## config.mk

```make
export PLATFORM = asap7
export DESIGN_NAME = sram_mem_ctrl
export DESIGN_NICKNAME = d
export VERILOG_FILES = /design/src/rtl/sram_mem_ctrl.sv
export SDC_FILE = /design/constraint.sdc
export NUM_CORES = 1
export LEC_CHECK = 0
export ABC_AREA = 1
export BUFFER_PORTS_ARGS = -buffer_cell BUFx2_ASAP7_75t_R
export CAP_MARGIN = 10
export CORE_MARGIN = 1
export CORE_UTILIZATION = 35
export CORNER = WC
export DETAILED_ROUTE_END_ITERATION = 12
export PLACE_DENSITY_LB_ADDON = 0.08
export SYNTH_ARGS = -nofsm -noshare
export SYNTH_HDL_FRONTEND = slang
export SYNTH_SLANG_ARGS = --single-unit
```

## constraint.sdc

```tcl
# times in ps, capacitances in fF
create_clock -name clk -period 1220 [get_ports clk]
set_clock_uncertainty 15 [all_clocks]
set_input_delay 61 -clock clk [delete_from_list [all_inputs] [get_ports clk]]
set_output_delay 61 -clock clk [all_outputs]
set_load 5 [all_outputs]
```

## src/rtl/sram_mem_ctrl.sv

```systemverilog
// Two-phase (low/high half-word) sequencer for 32-bit loads/stores onto a 16-bit async SRAM.
// Optional last-read tag bypass enabled by defining SRAM_LASTRD_EN.
module sram_mem_ctrl #(
    parameter int BASE_ADDR = 1024,
    parameter int SRAM_AW   = 18,
    parameter int WAIT_CYC  = 1
) (
    input  logic               clk,
    input  logic               rst,
    input  logic               rd_en,
    input  logic               wr_en,
    input  logic [31:0]        address,
    input  logic [31:0]        wdata,
    output logic [31:0]        rdata,
    output logic               ready,
    output logic [SRAM_AW-1:0] sram_addr,
    output logic [15:0]        sram_dq_out,
    input  logic [15:0]        sram_dq_in,
    output logic               sram_dq_oe,
    output logic               sram_we_n
);

    localparam int WW = SRAM_AW - 1;
    localparam int CW = (WAIT_CYC > 0) ? $clog2(WAIT_CYC + 1) : 1;
    localparam logic [CW-1:0] CNT_LAST = CW'(WAIT_CYC);

    typedef enum logic [1:0] {S_IDLE, S_LO, S_HI, S_DONE} state_e;

    state_e            state_q, state_d;
    logic [CW-1:0]     cnt_q, cnt_d;
    logic              is_wr_q, is_wr_d;
    logic [WW-1:0]     word_q, word_d;
    logic [31:0]       wdata_q, wdata_d;
    logic [31:0]       rdata_q, rdata_d;
    logic [SRAM_AW-1:0] addr_q, addr_d;
    logic [15:0]       dq_q, dq_d;
    logic              oe_q, oe_d;
    logic              we_n_q, we_n_d;

    logic [31:0]       byte_off;
    logic [WW-1:0]     req_word;
    logic              phase_end;

`ifdef SRAM_LASTRD_EN
    logic              tag_vld_q, tag_vld_d;
    logic [WW-1:0]     tag_word_q, tag_word_d;
    logic              tag_hit;
`endif

    // Word index wraps modulo 2^(SRAM_AW-1); addresses below BASE_ADDR alias to the top.
    assign byte_off  = address - 32'(BASE_ADDR);
    assign req_word  = WW'(byte_off >> 2);
    assign phase_end = (cnt_q == CNT_LAST);

`ifdef SRAM_LASTRD_EN
    assign tag_hit = tag_vld_q && (tag_word_q == req_word);
`endif

    always_comb begin
        // NOTE: every variable gets a default first so no path can infer a latch.
        state_d = state_q;
        cnt_d   = cnt_q;
        is_wr_d = is_wr_q;
        word_d  = word_q;
        wdata_d = wdata_q;
        rdata_d = rdata_q;
`ifdef SRAM_LASTRD_EN
        tag_vld_d  = tag_vld_q;
        tag_word_d = tag_word_q;
`endif

        unique case (state_q)
            S_IDLE: begin
                if (rd_en || wr_en) begin
                    is_wr_d = wr_en;
                    word_d  = req_word;
                    wdata_d = wdata;
                    cnt_d   = '0;
                    state_d = S_LO;
`ifdef SRAM_LASTRD_EN
                    if (wr_en) begin
                        tag_vld_d = 1'b0;
                    end else if (tag_hit) begin
                        state_d = S_DONE;
                    end
`endif
                end
            end
            S_LO: begin
                if (phase_end) begin
                    cnt_d   = '0;
                    state_d = S_HI;
                    if (!is_wr_q) rdata_d[15:0] = sram_dq_in;
                end else begin
                    cnt_d = cnt_q + CW'(1);
                end
            end
            S_HI: begin
                if (phase_end) begin
                    cnt_d   = '0;
                    state_d = S_DONE;
                    if (!is_wr_q) begin
                        rdata_d[31:16] = sram_dq_in;
`ifdef SRAM_LASTRD_EN
                        tag_vld_d  = 1'b1;
                        tag_word_d = word_q;
`endif
                    end
                end else begin
                    cnt_d = cnt_q + CW'(1);
                end
            end
            S_DONE: state_d = S_IDLE;
            default: state_d = S_IDLE;
        endcase

        // Pins are registered from the next state so they change on the edge entering a phase.
        addr_d = addr_q;
        dq_d   = dq_q;
        oe_d   = 1'b0;
        we_n_d = 1'b1;
        if (state_d == S_LO || state_d == S_HI) begin
            addr_d = {word_d, (state_d == S_HI)};
            if (is_wr_d) begin
                dq_d   = (state_d == S_HI) ? wdata_d[31:16] : wdata_d[15:0];
                oe_d   = 1'b1;
                we_n_d = 1'b0;
            end
        end
    end

    always_ff @(posedge clk) begin
        if (!rst) begin
            state_q <= S_IDLE;
            cnt_q   <= '0;
            is_wr_q <= 1'b0;
            word_q  <= '0;
            wdata_q <= '0;
            rdata_q <= '0;
            addr_q  <= '0;
            dq_q    <= '0;
            oe_q    <= 1'b0;
            we_n_q  <= 1'b1;
`ifdef SRAM_LASTRD_EN
            tag_vld_q  <= 1'b0;
            tag_word_q <= '0;
`endif
        end else begin
            // NOTE: non-blocking assignments so every register samples pre-edge values.
            state_q <= state_d;
            cnt_q   <= cnt_d;
            is_wr_q <= is_wr_d;
            word_q  <= word_d;
            wdata_q <= wdata_d;
            rdata_q <= rdata_d;
            addr_q  <= addr_d;
            dq_q    <= dq_d;
            oe_q    <= oe_d;
            we_n_q  <= we_n_d;
`ifdef SRAM_LASTRD_EN
            tag_vld_q  <= tag_vld_d;
            tag_word_q <= tag_word_d;
`endif
        end
    end

    assign ready       = (state_q == S_DONE) || (state_q == S_IDLE && !rd_en && !wr_en);
    assign rdata       = rdata_q;
    assign sram_addr   = addr_q;
    assign sram_dq_out = dq_q;
    assign sram_dq_oe  = oe_q;
    assign sram_we_n   = we_n_q;

endmodule

```

## asap7_excerpts/config.mk

```make
# From asap7/config.mk (excerpt)
# A value set with ?= is a default, which the design's own settings replace.
export DONT_USE_CELLS          = *x1p*_ASAP7* *xp*_ASAP7*
export DONT_USE_CELLS          += SDF* ICG*
export MIN_ROUTING_LAYER       ?= M2
export MIN_CLK_ROUTING_LAYER   ?= M4
export MAX_ROUTING_LAYER       ?= M7
```

## asap7_excerpts/tech.lef

```lef
# From asap7/lef/asap7_tech_1x_201209.lef (excerpt)
LAYER M2
  TYPE ROUTING ;
  DIRECTION HORIZONTAL ;
  WIDTH 0.018 ;
  PITCH 0.045 0.036 ;
END M2
LAYER M3
  TYPE ROUTING ;
  DIRECTION VERTICAL ;
  PITCH 0.036 ;
  WIDTH 0.018 ;
END M3
LAYER M4
  TYPE ROUTING ;
  DIRECTION HORIZONTAL ;
  PITCH 0.048 ;
  WIDTH 0.024 ;
END M4
LAYER M5
  TYPE ROUTING ;
  DIRECTION VERTICAL ;
  PITCH 0.048 ;
  WIDTH 0.024 ;
END M5
LAYER M6
  TYPE ROUTING ;
  DIRECTION HORIZONTAL ;
  PITCH 0.064 ;
  WIDTH 0.032 ;
END M6
LAYER M7
  TYPE ROUTING ;
  DIRECTION VERTICAL ;
  PITCH 0.064 ;
  WIDTH 0.032 ;
  TYPE ROUTING ;
  DIRECTION VERTICAL ;
END M7
# From asap7/lef/asap7sc7p5t_28_R_1x_220121a.lef (excerpt)
SITE asap7sc7p5t
  CLASS CORE ;
  SIZE 0.054 BY 0.270 ;
END asap7sc7p5t
```

## asap7_excerpts/setRC.tcl

```tcl
# From asap7/setRC.tcl (excerpt)
# Resistance in kohm and capacitance in fF, per um of wire. Final timing uses extracted values instead.
set_layer_rc -layer M2 -resistance 4.62311E-02 -capacitance 1.84542E-01
set_layer_rc -layer M3 -resistance 3.63251E-02 -capacitance 1.53955E-01
set_layer_rc -layer M4 -resistance 2.03083E-02 -capacitance 1.89434E-01
set_layer_rc -layer M5 -resistance 1.93005E-02 -capacitance 1.71593E-01
set_layer_rc -layer M6 -resistance 1.18619E-02 -capacitance 1.76146E-01
set_layer_rc -layer M7 -resistance 1.25311E-02 -capacitance 1.47030E-01
set_wire_rc -signal -resistance 3.23151E-02 -capacitance 1.73323E-01
set_wire_rc -clock -resistance 5.13971E-02 -capacitance 1.44549E-01
```

## asap7_excerpts/cells.lib

```liberty
/* Excerpt of the cell library that the flow read, with its values unchanged. It holds, for a
   selection of cell families, the type with the most total area after synthesis (run 1). Some cells
   of the worst setup path after layout (run 1) are included. Some of that path's arcs have their
   delay table, in full. All files have the units and conditions of the first. Other cells,
   attributes and tables are omitted. */
/* asap7/lib/NLDM/asap7sc7p5t_INVBUF_RVT_SS_nldm_220122.lib.gz */
library (asap7sc7p5t_INVBUF_RVT_SS_nldm_211120) {
  delay_model : table_lookup;
  capacitive_load_unit (1,ff);
  leakage_power_unit : "1pW";
  time_unit : "1ps";
  voltage_unit : "1V";
  input_threshold_pct_fall : 50;
  input_threshold_pct_rise : 50;
  nom_temperature : 100;
  nom_voltage : 0.63;
  output_threshold_pct_fall : 50;
  output_threshold_pct_rise : 50;
  slew_lower_threshold_pct_fall : 10;
  slew_lower_threshold_pct_rise : 10;
  slew_upper_threshold_pct_fall : 90;
  slew_upper_threshold_pct_rise : 90;
  operating_conditions (PVT_0P63V_100C) {
    process : 1;
    temperature : 100;
    voltage : 0.63;
  }
  cell (INVx1_ASAP7_75t_R) {
    area : 0.04374;
    leakage_power () {
      value : 707.158;
    }
    pin (Y) {
      direction : output;
      function : "!A";
      max_capacitance : 46.08;
    }
    pin (A) {
      direction : input;
      capacitance : 0.578766;
    }
  }
}
/* asap7/lib/NLDM/asap7sc7p5t_OA_RVT_SS_nldm_211120.lib.gz */
library (asap7sc7p5t_OA_RVT_SS_nldm_211120) {
  cell (OAI21x1_ASAP7_75t_R) {
    area : 0.11664;
    leakage_power () {
      value : 1909.21;
    }
    pin (Y) {
      direction : output;
      function : "(!A1 * !A2) + (!B)";
      max_capacitance : 46.08;
    }
    pin (A1) {
      direction : input;
      capacitance : 1.02824;
    }
    pin (A2) {
      direction : input;
      capacitance : 0.874367;
    }
    pin (B) {
      direction : input;
      capacitance : 1.16756;
    }
  }
}
/* asap7/lib/NLDM/asap7sc7p5t_SEQ_RVT_SS_nldm_220123.lib */
library (asap7sc7p5t_SEQ_RVT_SS_nldm_220123) {
  cell (DFFHQNx1_ASAP7_75t_R) {
    area : 0.2916;
    leakage_power () {
      value : 3148.24;
    }
    pin (QN) {
      direction : output;
      function : "IQN";
      max_capacitance : 46.08;
    }
    pin (CLK) {
      direction : input;
      capacitance : 0.446638;
    }
    pin (D) {
      direction : input;
      capacitance : 0.524726;
    }
    ff (IQN,IQNN) {
      clocked_on : "CLK";
      next_state : "!D";
    }
  }
}
/* asap7/lib/NLDM/asap7sc7p5t_SIMPLE_RVT_SS_nldm_211120.lib.gz */
library (asap7sc7p5t_SIMPLE_RVT_SS_nldm_211120) {
  lu_table_template (delay_template_7x7_x1) {
    variable_1 : input_net_transition;
    variable_2 : total_output_net_capacitance;
  }
  cell (NAND2x1_ASAP7_75t_R) {
    area : 0.08748;
    leakage_power () {
      value : 1019.9;
    }
    pin (Y) {
      direction : output;
      function : "(!A) + (!B)";
      max_capacitance : 46.08;
    }
    pin (A) {
      direction : input;
      capacitance : 0.924899;
    }
    pin (B) {
      direction : input;
      capacitance : 0.924444;
    }
  }
  cell (NAND2x2_ASAP7_75t_R) {
    area : 0.1458;
    pin (Y) {
      direction : output;
      function : "(!A) + (!B)";
      max_capacitance : 92.16;
      timing () {
        related_pin : "A";
        timing_sense : negative_unate;
        timing_type : combinational;
        cell_rise (delay_template_7x7_x1) {
          index_1 ("5, 10, 20, 40, 80, 160, 320");
          index_2 ("1.44, 2.88, 5.76, 11.52, 23.04, 46.08, 92.16");
          values ( \
            "14.9788, 19.7408, 29.1277, 47.7103, 84.7072, 158.603, 306.278", \
            "16.5753, 21.4107, 30.8339, 49.3791, 86.3602, 160.253, 307.951", \
            "20.1572, 24.9434, 34.3372, 53.0471, 89.985, 163.855, 311.448", \
            "26.9107, 32.4294, 42.0363, 60.6491, 97.5008, 171.612, 319.225", \
            "36.1558, 43.7543, 56.1302, 75.4847, 112.696, 186.399, 333.479", \
            "49.1824, 59.5327, 76.3554, 102.763, 143.117, 216.346, 364.073", \
            "67.3829, 81.1114, 104.489, 140.432, 195.75, 278.498, 424.51" \
          );
        }
      }
    }
    pin (A) {
      direction : input;
      capacitance : 1.79122;
    }
    pin (B) {
      direction : input;
      capacitance : 1.91095;
    }
  }
  cell (NOR2x1_ASAP7_75t_R) {
    area : 0.08748;
    pin (Y) {
      direction : output;
      function : "(!A * !B)";
      max_capacitance : 46.08;
      timing () {
        related_pin : "B";
        timing_sense : negative_unate;
        timing_type : combinational;
        cell_fall (delay_template_7x7_x1) {
          index_1 ("5, 10, 20, 40, 80, 160, 320");
          index_2 ("0.72, 1.44, 2.88, 5.76, 11.52, 23.04, 46.08");
          values ( \
            "10.1934, 13.9223, 20.9734, 34.9962, 62.8774, 118.555, 229.875", \
            "11.8605, 15.5936, 22.746, 36.7519, 64.6009, 120.45, 231.687", \
            "15.4593, 19.281, 26.4083, 40.5106, 68.3756, 124.102, 235.211", \
            "20.5977, 25.8017, 33.9297, 48.0459, 75.9674, 131.651, 242.712", \
            "27.8939, 35.2207, 46.3748, 63.4005, 91.3216, 146.939, 257.706", \
            "38.4387, 48.4326, 64.1508, 87.6635, 122.453, 178.686, 287.481", \
            "53.7454, 67.3051, 89.0294, 120.683, 169.392, 239.551, 352.34" \
          );
        }
      }
    }
    pin (A) {
      direction : input;
      capacitance : 0.940205;
    }
    pin (B) {
      direction : input;
      capacitance : 0.955654;
    }
  }
}
```

After elaboration in Yosys (flattened, before gate mapping)
Cells that the tools add are included.

cells by class
  add/sub/neg operators = 2
  eq/ne operators = 6
  mux-type cells = 16
  bitwise logic cells = 1
  reduce and logical (&&, ||, !) cells = 15

operators by type and width
  kind                                                  number
  2-to-1 mux 32 bit                                     2
  2-to-1 mux 17 bit                                     2
  subtractor 19 x 11 -> 19 bit (second input constant)  1
  2-to-1 mux 16 bit                                     1
  case mux 2 bit (4 select lines)                       1
  equality test 2 bit (second input constant)           3
  2-to-1 mux 1 bit                                      6
  2-to-1 mux 2 bit                                      3
  AND reduction 2 bit                                   3
  AND reduction 3 bit                                   2
  equality test 2 x 1 -> 1 bit (second input constant)  2
  logical OR 1 bit                                      3
  logical AND 1 bit                                     2
  logical NOT 1 bit                                     2
  logical NOT 2 bit                                     1
  != test 2 bit (second input constant)                 1
  case mux 1 bit (2 select lines)                       1
  nonzero test 2 bit                                    1
  OR reduction 2 bit                                    1
  adder 1 bit (second input constant)                   1
  inverter 1 bit                                        1

word-level totals
  bits in registers = 121
  input port bits = 84
  output and inout bits = 69
  logic and storage cells = 51

Longest topological paths before layout
Gate-level depths: netlist (run 1).

  depth in word-level cells = 6
  gate-level depth with buffers = 10
  depth with buffers taken out = 9

Worst setup path before layout (run 1)
No wires, ideal clock.

  path type = reg-to-reg
  from = reg state_q[0]
  to = reg dq_q[5], in the netlist sram_dq_out[5]
  library setup time = 29.6 ps
  arrival = 465.8 ps
  slack = 709.6 ps
  stages on the path, launching flop included = 10
  path buffers = 2
  period minus slack after synthesis = 510.4 ps
  path through = DFFHQNx1 > BUFx2 > NAND2x2 > NOR2x1 > OAI21x1 > AOI21x1 > INVx3 > BUFx6f > NOR2x1 > NOR2x1

on the way
  cells in the longest elaborated chain, start to end = 5
  elaborated cells on any way between the ends = 15
  those cells by class = eq/ne: 5; mux: 7; reduce/logical: 3

RTL lines
  what                                                                 RTL line  text
  start: declaration                                                   29        state_e state_q, state_d;
  start signal: assignment                                             150       state_q <= state_d;
  equality test 2 bit, or another cell as far along                    72        unique case (state_q)
  case mux 2 bit (4 select lines)                                      72
  equality test 2 x 1 -> 1 bit or equality test 2 bit (tied branches)  122, 125
  logical OR 1 bit                                                     122       if (state_d == S_LO || state_d == S_HI) begin
  AND reduction 2 bit (no source line)                                 n/a
  end signal: assignment                                               157       dq_q <= dq_d;
  end: declaration                                                     36        logic [15:0] dq_q, dq_d;

Several ways; a longest one is shown, not always the timed one.
A chain may end at the register's enable or synchronous reset.

Final worst setup path (run 1)
  from = reg state_q[1]
  to = reg dq_q[13], in the netlist sram_dq_out[13]

Same word-level chain as after synthesis.

Use of the excerpt's cells after synthesis (run 1)
instances and area
  cell type                      number  area (um^2)
  DFFHQNx1                       121     35.284
  OAI21x1                        99      11.547
  NAND2x1                        91      7.961
  INVx1                          165     7.217
  NOR2x1                         64      5.599
  NAND2x2                        1       0.146
  types not in the excerpt (19)  213     19.712
  all cells                      754     87.465

Cell delays on the worst setup path of the routed design (run 1)
With extracted wires. A load is pins plus wire; the timer also models wire resistance, so a delay can differ from the table's value at that load.

start of the path
  path type = reg-to-reg
  launch clock arrival = 121.4 ps

arcs
  cell type  pins     edge in and out  input wire delay (ps)  input slew (ps)  fanout  load capacitance (fF)  arc delay (ps)  output arrival (ps)
  DFFHQNx1   CLK->QN  rise->fall       0.0                    21.7             7       7.21                   122.9           244.2
  NAND2x2    A->Y     fall->rise       0.8                    98.6             11      11.61                  81.4            326.4
  NOR2x1     A->Y     rise->fall       1.1                    108.7            2       2.22                   50.6            378.1
  INVx3      A->Y     fall->rise       0.2                    57.2             37      39.61                  105.9           484.2
  AOI21x1    A2->Y    rise->fall       1.8                    205.3            2       2.24                   49.5            535.5
  AOI21x1    B->Y     fall->rise       0.2                    59.0             1       0.59                   26.3            562.0
  BUFx2      A->Y     rise->rise       0.0                    38.3             18      20.70                  96.6            658.7
  INVx3      A->Y     rise->fall       3.6                    162.2            16      19.12                  84.9            747.2
  NOR2x1     A->Y     fall->rise       7.1                    113.0            1       1.13                   33.3            787.6
  NOR2x1     B->Y     rise->fall       0.1                    38.9             1       0.61                   19.5            807.2

at the end point
  arrival = 807.3 ps
  data required time = 1316.3 ps
  slack = 509.0 ps

==> results of run 1 <==
-- cell families after synthesis --
logic type      after synthesis
buf+inv                     239
simple gates                212
compound gates              179
flops                       121
xor+xnor                      3
-- cell usage after synthesis --
master,number,area share [%]
OR2x2,1,0.10
BUFx2,69,5.8
INVx2,1,0.067
NAND2x2,1,0.17
OAI21x1,99,13
INVx1,165,8.3
NOR2x2,1,0.17
XNOR2x2,2,0.37
BUFx4,1,0.12
BUFx3,1,0.10
AND4x1,1,0.12
AOI21x1,20,2.7
INVx3,1,0.083
NAND2x1,91,9.1
AND2x2,49,4.9
NOR2x1,64,6.4
BUFx6f,1,0.17
OA211x2,33,4.4
AO21x1,21,2.1
DFFHQNx1,121,40
XOR2x2,1,0.18
AND3x1,4,0.40
OA21x2,3,0.35
AOI22x1,1,0.17
OAI22x1,2,0.33
-- registers in the layout, indices dropped and copies added, names as in the netlist, 2 cells and up --
signal	flops
state_q	2
word_q	17
sram_addr	18
wdata_q	32
rdata	32
sram_dq_out	16
-- worst min-delay path, cell delays in order --
cell	delay, ps
BUFx2	19
BUFx2	33
OAI21x1	18
AND2x2	29
-- worst min path at each step --
stage,startpoint,endpoint,slack [ps]
floorplan,sram_addr[11]$_SDFFE_PN0P_,sram_addr[11]$_SDFFE_PN0P_,61
global placement,sram_addr[11]$_SDFFE_PN0P_,sram_addr[11]$_SDFFE_PN0P_,63
detailed placement,sram_addr[11]$_SDFFE_PN0P_,sram_addr[11]$_SDFFE_PN0P_,64
CTS,sram_dq_in[5],rdata[21]$_SDFFE_PN0P_,2
global route,sram_dq_in[0],rdata[16]$_SDFFE_PN0P_,0.05
finish,address[10],word_q[8]$_SDFF_PN0_,4
-- metal layers --
metal  wire length (um)  part of all wire, %  vias up
M7                    0                    0        -
M6                    0                    0        0
M5                   65                  3.8        0
M4                  125                  7.3       85
M3                  803                   47      240
M2                  717                   42     3032
M1                    -                    -     2544
-- repair_timing --
item	4_1_cts	5_1_grt
setup buffers	0	0
hold endpoints to repair	57	10
hold buffers	45	7
-- where the power goes --
group / leakage, nW / switching, mW / internal [mW] / total (mW)
logic: 831 / 0.0536 / 0.0313 / 0.0857
registers: 328 / 0.00458 / 0.111 / 0.116
clock network: 114 / 0.0416 / 0.0670 / 0.109
total: 1270 / 0.0997 / 0.209 / 0.310
-- final cells by class --
type,count,area share [%]
inverters,167,6.97
flip-flops and latches,121,33.4
clock inverters,10,0.897
clock buffers,21,4.40
repair buffers,198,13.7
well taps,116,3.20
multi-input cells,394,37.4
-- per-stage QoR --
step / hold slack (ps) / instances / worst slack, ps / total power, mW / util [%]
after floorplan: 60.6 / 754 / 710 / 0.189 / -
after global placement: 63.0 / 944 / 514 / 0.203 / 39.0
after detailed placement: 63.8 / 944 / 503 / 0.203 / 39.0
after CTS: 1.54 / 1020 / 496 / 0.313 / 42.6
after global routing: 0.0520 / 1027 / 469 / 0.321 / 42.8
final: 4.04 / 1027 / 509 / 0.310 / 42.8
==> flow_summary.ini, run 1 <==
[route]
wire_per_inst_um = 1.67
drt-pass1-iter-count = 3
drt_wl_total_um = 1710
drtIter0Drc = 79
ant_nets = 0
drcViolationCount = 0
via_per_inst = 5.75
via_count = 5901

[timing]
rsz0062_at_grt = false
relSlewSlack_pct = 21.5
tightest_slew_ps = 251
setup_tns_ps = 0
clock.fmax_mhz = 1410
final.period_utilization_pct = 58.3
period_minus_slack_ps = 711
hold_violations = 0
setup_violations = 0
slew_violations = 0

[clock_tree]
cts-root-buf = BUFx4
clkLatencyLatePin_ps = 122
cts.path.max_buffers = 2
cts_made_buffers = 17
htreeDepth = 4
ctsResizeCount = 0
clkSinkCount = 121
cts.clk_slew.worst_paths_ps = 22
cts_tree = done

[critical_path]
worstReg2RegEnd = sram_dq_out[13]$_SDFFE_PN0P_
crit_required_ps = 1316
crit_path_top_delay_cell = DFFHQNx1
cp.buffers_inverters = 3
cp_max_fo = 37
worstSetupStartpointType = flip-flop
path_delay_family = buffers and inverters
endpoint_kind = flip-flop
crit_end = sram_dq_out[13]$_SDFFE_PN0P_
r2r_slack_ps = 509
crit_chain = NAND2x2 > NOR2x1 > INVx3 > AOI21x1 > AOI21x1 > BUFx2 > INVx3 > NOR2x1 > NOR2x1
arrival_ps = 807
ff2ff_path_depth = 9
slowest_delay_ps = 123
crit_path_frequent_cell = NOR2x1
r2r-start = state_q[1]$_SDFF_PN0_
worstSetupStartpoint = state_q[1]$_SDFF_PN0_
path_class = flip-flop to flip-flop
cp_num_cells = 9

[power_and_ir_drop]
pwr_density_cell_mw_per_mm2 = 2940
peakVddDrop_uv = 1030
p_leak_nw = 1270

[synthesis]
seq_area_frac_synth_pct = 40.3
synth_simple_gate_area_share_pct = 21.4
syn_avg_cell_area_sq_um = 0.116
ys_ff_latch = 121
synthDistinctLibCells = 25
postSynthCellCount = 754
syn-cell-area_sq_um = 87.5
synth_compound_area_share_pct = 23.2
synth_comb_area_leader = compound AO/OA/AOI/OAI gates
synth_nets = 838
ys_warn_count = 1
synthXorXnorAreaFrac_pct = 0.550
synth-adder-area-share_pct = 0

[grt]
grt_usage_pct = 6.74
gr-usage-m2_pct = 14.9
grtUsagem3_pct = 12.9
grt_pass1_wl_um = 2760
busiest_layer = M2
grt_max_degree = 61
grt.overflow.total = 0
grtUsagem4_pct = 3.09
grt_pass1_vias = 5860

[final_layout]
fin_area_sq_um = 106
final_cell_mix = BUFx2, INVx1, DFFHQNx1
multiInputGateArea_sq_um = 39.5
final_layout_size_suffix_gt1_share_pct = 35.3
fin_nets = 983
nFillCells = 1307
num_antenna_cells = 0
seq_area_sq_um = 35.3
final_common_cell = BUFx2
syn_to_final_growth_pct = 20.7

[floorplanning]
ios = 153
design.core.area_sq_um = 247
die_w_um = 17.8
fp.dieArea_sq_um = 317
initial_utilization_pct = 35.4
die_y_um = 17.8
rows = 58

[worst_hold_path]
hp-class = input port to flip-flop
hold-path-cell-count = 4

[placement]
gp_congestion = 0.534
placed_area_sq_um = 96.2
place.detailed.hpwl_um = 1180
io_buffers = 137

[status]
status = complete, no violations

[flow_run]
max-cap-violations = 0
Note: power is estimated with default switching activity, not from simulation.
==> run 2: changes to the inputs <==
--- a/config.mk
+++ b/config.mk
@@ -5,7 +5,7 @@
 export SDC_FILE = /design/constraint.sdc
 export NUM_CORES = 1
 export LEC_CHECK = 0
-export ABC_AREA = 1
+export ABC_AREA = 0
 export BUFFER_PORTS_ARGS = -buffer_cell BUFx2_ASAP7_75t_R
 export CAP_MARGIN = 10
 export CORE_MARGIN = 1
==> constraint.sdc (replaced) <==
# times in ps, capacitances in fF
create_clock -name clk -period 598 [get_ports clk]
set_clock_uncertainty 15 [all_clocks]
set_input_delay 29.9 -clock clk [delete_from_list [all_inputs] [get_ports clk]]
set_output_delay 29.9 -clock clk [all_outputs]
set_load 5 [all_outputs]
==> flow_summary.ini, run 2 <==
[timing]
tightest_slew_ps = 227
final.period_utilization_pct = 84.9
clock.fmax_mhz = 1970
rsz0062_at_grt = false
slew_violations = 0
period_minus_slack_ps = 508
setup_tns_ps = 0
setup_violations = 0
relSlewSlack_pct = 29.1
hold_violations = 0
fin_ws_ps = 90.1

[clock_tree]
htreeDepth = 4
cts_made_buffers = 17
cts.path.max_buffers = 2
clkSinkCount = 121
ctsResizeCount = 0
postCtsSetupBuffers = 0
cts_tree = done
cts.clk_slew.worst_paths_ps = 22
clkLatencyLatePin_ps = 123
cts-root-buf = BUFx4

[status]
status = complete, no violations

[grt]
busiest_layer = M2
grt_usage_pct = 7.04
grt.overflow.total = 0
gr-usage-m2_pct = 14.6
grt_max_degree = 63
grt_pass1_wl_um = 2800
grtUsagem3_pct = 14.5
grt_pass1_vias = 6201
grtUsagem4_pct = 2.89

[synthesis]
ys_ff_latch = 121
postSynthCellCount = 671
syn_avg_cell_area_sq_um = 0.126
ys.flop_type = DFFHQNx1
synth_top_cell_area_share_pct = 41.9
synth_nets = 755
syn-cell-area_sq_um = 84.3
synthDistinctLibCells = 32
synth_area_leaders = DFFHQNx1, OA211x2, NAND2x1
ys_warn_count = 1
yosys-top-cells-count = DFFHQNx1, BUFx2, NAND2x1
synth.most_common_cell = DFFHQNx1
netlist.top_cell.by_area = DFFHQNx1
seq_area_frac_synth_pct = 41.9
async_flop_share_pct = 0

[floorplanning]
ios = 153
fp.dieArea_sq_um = 307
design.core.area_sq_um = 238
die_w_um = 17.5
initial_utilization_pct = 35.5
rows = 57
die_y_um = 17.5

[final_layout]
syn_to_final_growth_pct = 30.3
fin_nets = 996
final_common_cell = BUFx2
post-route-util_pct = 46.2
final_layout_size_suffix_gt1_share_pct = 56.2
final_cell_mix = BUFx2, DFFHQNx1, NAND2x1
num_antenna_cells = 0
fin_area_sq_um = 110

[power_and_ir_drop]
p_comb_share_pct = 28.6
p_switching_mw = 0.207
p_sw_share_pct = 29.5
peakVddDrop_uv = 1980
seq_power_share_pct = 36.1
p_leak_nw = 1390
pwr_density_cell_mw_per_mm2 = 6390
internal_power_mw = 0.493
power_frac_clock_pct = 35.2
total_power_mw = 0.701

[route]
wire_per_inst_um = 1.70
ant_nets = 0
route.layer.m2.wl_um = 690
drt-pass1-iter-count = 4
drcViolationCount = 0
via_per_inst = 6.03
drt_wl_total_um = 1760
drtIter0Drc = 115
via_count = 6267
dr_wl_m3_um = 873
m4WireLength_um = 124

[placement]
gp_congestion = 0.519
placed_area_sq_um = 88.1
io_buffers = 137
place.detailed.hpwl_um = 1090
pre_cts_ws_ps = 99.8

[flow_run]
max-cap-violations = 0

[critical_path]
crit_chain = BUFx2 > OA211x2 > BUFx6f > AOI221x1 > OA211x2
r2r_slack_ps = 90
crit_path_frequent_cell = OA211x2
cp.buffers_inverters = 2
worstSetupStartpointType = flip-flop
path_class = flip-flop to flip-flop
crit_required_ps = 695
crit_path_top_delay_cell = OA211x2
slowest_delay_ps = 119
path_delay_family = compound AO/OA/AOI/OAI gates
endpoint_kind = flip-flop
cp_max_fo = 26
arrival_ps = 605

[worst_hold_path]
hp-class = input port to flip-flop
run 2: per-layer routing:
metal  vias up  share of wire, %
M1        2613                 -
M6           0                 0
M7           -                 0
M2        3310                39
M3         251                50
M5           0               4.3
M4          93               7.0
run 2: path summary, 6_finish.rpt:
check | startpoint | endpoint | cells past startpoint
worst max register to register | state_q[0]$_SDFF_PN0_ | sram_dq_out[11]$_SDFFE_PN0P_ | 5
worst min-delay path | address[13] | word_q[12]$_SDFF_PN0_ | 5
worst min register to register | word_q[12]$_SDFF_PN0_ | word_q[12]$_SDFF_PN0_ | 1
worst max-delay path | state_q[0]$_SDFF_PN0_ | sram_dq_out[11]$_SDFFE_PN0P_ | 5
run 2: cell families (layout without fill, tap and decap cells):
kind of cell / after synthesis / after routing / synth area share [%]
buf+inv: 231 / 485 / 17.6
xor+xnor: 6 / 6 / 1.14
flops: 121 / 121 / 41.9
simple gates: 170 / 170 / 18.3
compound gates: 143 / 143 / 21.1
run 2: power by group through the flow:
stage / registers, mW / clock network (mW) / logic, mW
2_1_floorplan: 0.257 / 0 / 0.167
3_3_place_gp: 0.260 / 0 / 0.176
3_5_place_dp: 0.260 / 0 / 0.176
4_1_cts: 0.254 / 0.250 / 0.197
5_1_grt: 0.255 / 0.257 / 0.212
6_report: 0.253 / 0.247 / 0.201
run 2: layout make-up:
cell class,count,area [sq um]
Sequential cell,121,35.3
Tap cell,114,3.32
Timing Repair Buffer,362,26.7
Multi-Input combinational cell,319,34.2
Inverter,91,3.98
Clock buffer,24,5.55
Clock inverter,8,0.758
Fill cell,1283,128
run 2: worst reg2reg max path, stage by stage (launching register included):
cell	delay (ps)
DFFHQNx1	107
BUFx2	67
OA211x2	120
BUFx6f	88
AOI221x1	42
OA211x2	60
run 2: what timing repair did:
item | CTS | global route
setup endpoints to repair | 0 | 0
hold endpoints to repair | 114 | 34
hold buffers | 167 | 44
run 2: through the flow:
step | hold WS [ps] | instances
after global routing | 1.09 | 1039
after floorplan | 43.1 | 671
after detailed placement | 68.2 | 796
after CTS | -50.4 | 995
final | 3.20 | 1039
after global placement | 69.4 | 796
==> run 3: changes to the inputs <==
--- a/config.mk
+++ b/config.mk
@@ -5,7 +5,7 @@
 export SDC_FILE = /design/constraint.sdc
 export NUM_CORES = 1
 export LEC_CHECK = 0
-export ABC_AREA = 0
+export ABC_AREA = 1
 export BUFFER_PORTS_ARGS = -buffer_cell BUFx2_ASAP7_75t_R
 export CAP_MARGIN = 10
 export CORE_MARGIN = 1
==> constraint.sdc (replaced) <==
# times in ps, capacitances in fF
create_clock -name clk -period 530 [get_ports clk]
set_clock_uncertainty 15 [all_clocks]
set_input_delay 26.5 -clock clk [delete_from_list [all_inputs] [get_ports clk]]
set_output_delay 26.5 -clock clk [all_outputs]
set_load 5 [all_outputs]
==> flow_summary.ini, run 3 (synthesized netlist as in run 1, its figures left out) <==
[critical_path]
cp_max_fo = 32
r2r-start = state_q[1]$_SDFF_PN0_
crit_required_ps = 627
path_class = flip-flop to flip-flop
endpoint_kind = flip-flop
r2r_slack_ps = 29
ff2ff_path_depth = 9
worstReg2RegEnd = sram_dq_out[15]$_SDFFE_PN0P_
worstSetupStartpointType = flip-flop
arrival_ps = 598

[route]
drt-pass1-iter-count = 2
wire_per_inst_um = 1.55
drcViolationCount = 0
via_per_inst = 5.68
via_count = 6496
ant_nets = 0
drtIter0Drc = 74
drt_wl_total_um = 1770

[clock_tree]
htreeDepth = 4
cts_made_buffers = 17
cts.clk_slew.worst_paths_ps = 21
cts.path.max_buffers = 2
cts-root-buf = BUFx4
clkSinkCount = 121
cts_tree = done
clkLatencyLatePin_ps = 121

[floorplanning]
initial_utilization_pct = 35.4
die_w_um = 17.8
design.core.area_sq_um = 247
ios = 153
rows = 58
die_y_um = 17.8
fp.dieArea_sq_um = 317

[power_and_ir_drop]
peakVddDrop_uv = 2100
p_leak_nw = 1390
pwr_density_cell_mw_per_mm2 = 6400

[worst_hold_path]
holdPathEnd = state_q[0]$_SDFF_PN0_
hp-class = input port to flip-flop
min_from = rd_en
hold-path-cell-count = 5

[final_layout]
num_antenna_cells = 0
syn_to_final_growth_pct = 30.7
final_layout_size_suffix_gt1_share_pct = 42.7
final_cell_mix = BUFx2, INVx1, DFFHQNx1
fin_area_sq_um = 114
final_common_cell = BUFx2
fin_nets = 1098

[timing]
fin_ws_ps = 29.1
setup_tns_ps = 0
slew_violations = 0
final.period_utilization_pct = 94.5
hold_violations = 0
rsz0062_at_grt = false
relSlewSlack_pct = 34.0
tightest_slew_ps = 211
period_minus_slack_ps = 501
setup_violations = 0
clock.fmax_mhz = 2000

[grt]
grt_usage_pct = 7.12
grt_pass1_vias = 6568
grtUsagem3_pct = 14.2
grt_max_degree = 41
grtUsagem4_pct = 2.60
grt.overflow.total = 0
grt_pass1_wl_um = 2960
busiest_layer = M2
gr-usage-m2_pct = 15.5

[flow_run]
max-cap-violations = 0

[placement]
io_buffers = 137
gp_congestion = 0.539
pre_cts_ws_ps = 17.4
place.detailed.hpwl_um = 1200
placed_area_sq_um = 96.7

[status]
status = complete, no violations
run 3: power by group:
part           leakage (nW)  switching [mW]  internal, mW
Sequential              328          0.0105         0.255
Combinational           950           0.127        0.0823
Clock                   116          0.0963         0.159
run 3: layer usage:
| layer | vias up | wire length, um |
|---|---|---|
| M1 | 2775 | - |
| M2 | 3394 | 736 |
| M5 | 0 | 74 |
| M7 | - | 0 |
| M3 | 234 | 853 |
| M6 | 0 | 0 |
| M4 | 93 | 106 |
run 3: cell type report:
cell class	count	area, sq um
Clock buffer	23	4.88
Clock inverter	9	0.875
Fill cell	1399	133
Inverter	167	7.36
Multi-Input combinational cell	394	39.5
Sequential cell	121	35.3
Tap cell	116	3.38
Timing Repair Buffer	313	23.0
run 3: through the flow:
stage | std cells | total power, mW | hold WS [ps] | utilization (%)
global placement | 949 | 0.466 | 62.9 | 39.2
floorplan | 754 | 0.433 | 36.5 | -
detailed placement | 949 | 0.468 | 63.4 | 39.2
global route | 1143 | 0.757 | 0.696 | 46.3
CTS | 1139 | 0.739 | 0.0263 | 46.2
finish | 1143 | 0.731 | 2.55 | 46.3
run 3: critical path: stages (launching register included):
cell	delay (ps)
DFFHQNx2	124
NAND2x2	48
NOR2x1	39
INVx3	31
BUFx4	95
OAI21x1	39
NAND2x1	30
NAND2x1	20
NOR2x1	21
NOR2x1	19
run 3: worst max path at each step:
stage	cells past startpoint	from	end	slack, ps
floorplan	9	state_q[0]$_SDFF_PN0_	sram_dq_out[5]$_SDFFE_PN0P_	20
CTS	9	state_q[1]$_SDFF_PN0_	sram_dq_out[15]$_SDFFE_PN0P_	10
detailed placement	9	state_q[1]$_SDFF_PN0_	sram_dq_out[15]$_SDFFE_PN0P_	17
finish	9	state_q[1]$_SDFF_PN0_	sram_dq_out[15]$_SDFFE_PN0P_	29
global placement	9	state_q[1]$_SDFF_PN0_	sram_dq_out[2]$_SDFFE_PN0P_	20
global route	9	state_q[0]$_SDFF_PN0_	sram_dq_out[5]$_SDFFE_PN0P_	8
run 3: repair_timing:
| item | CTS | global route |
|---|---|---|
| setup buffers | 0 | 0 |
| hold buffers | 158 | 4 |
| gates resized for setup | 0 | 2 |
| endpoints found under the setup margin | 0 | 16 |
| endpoints found under the hold margin | 118 | 4 |
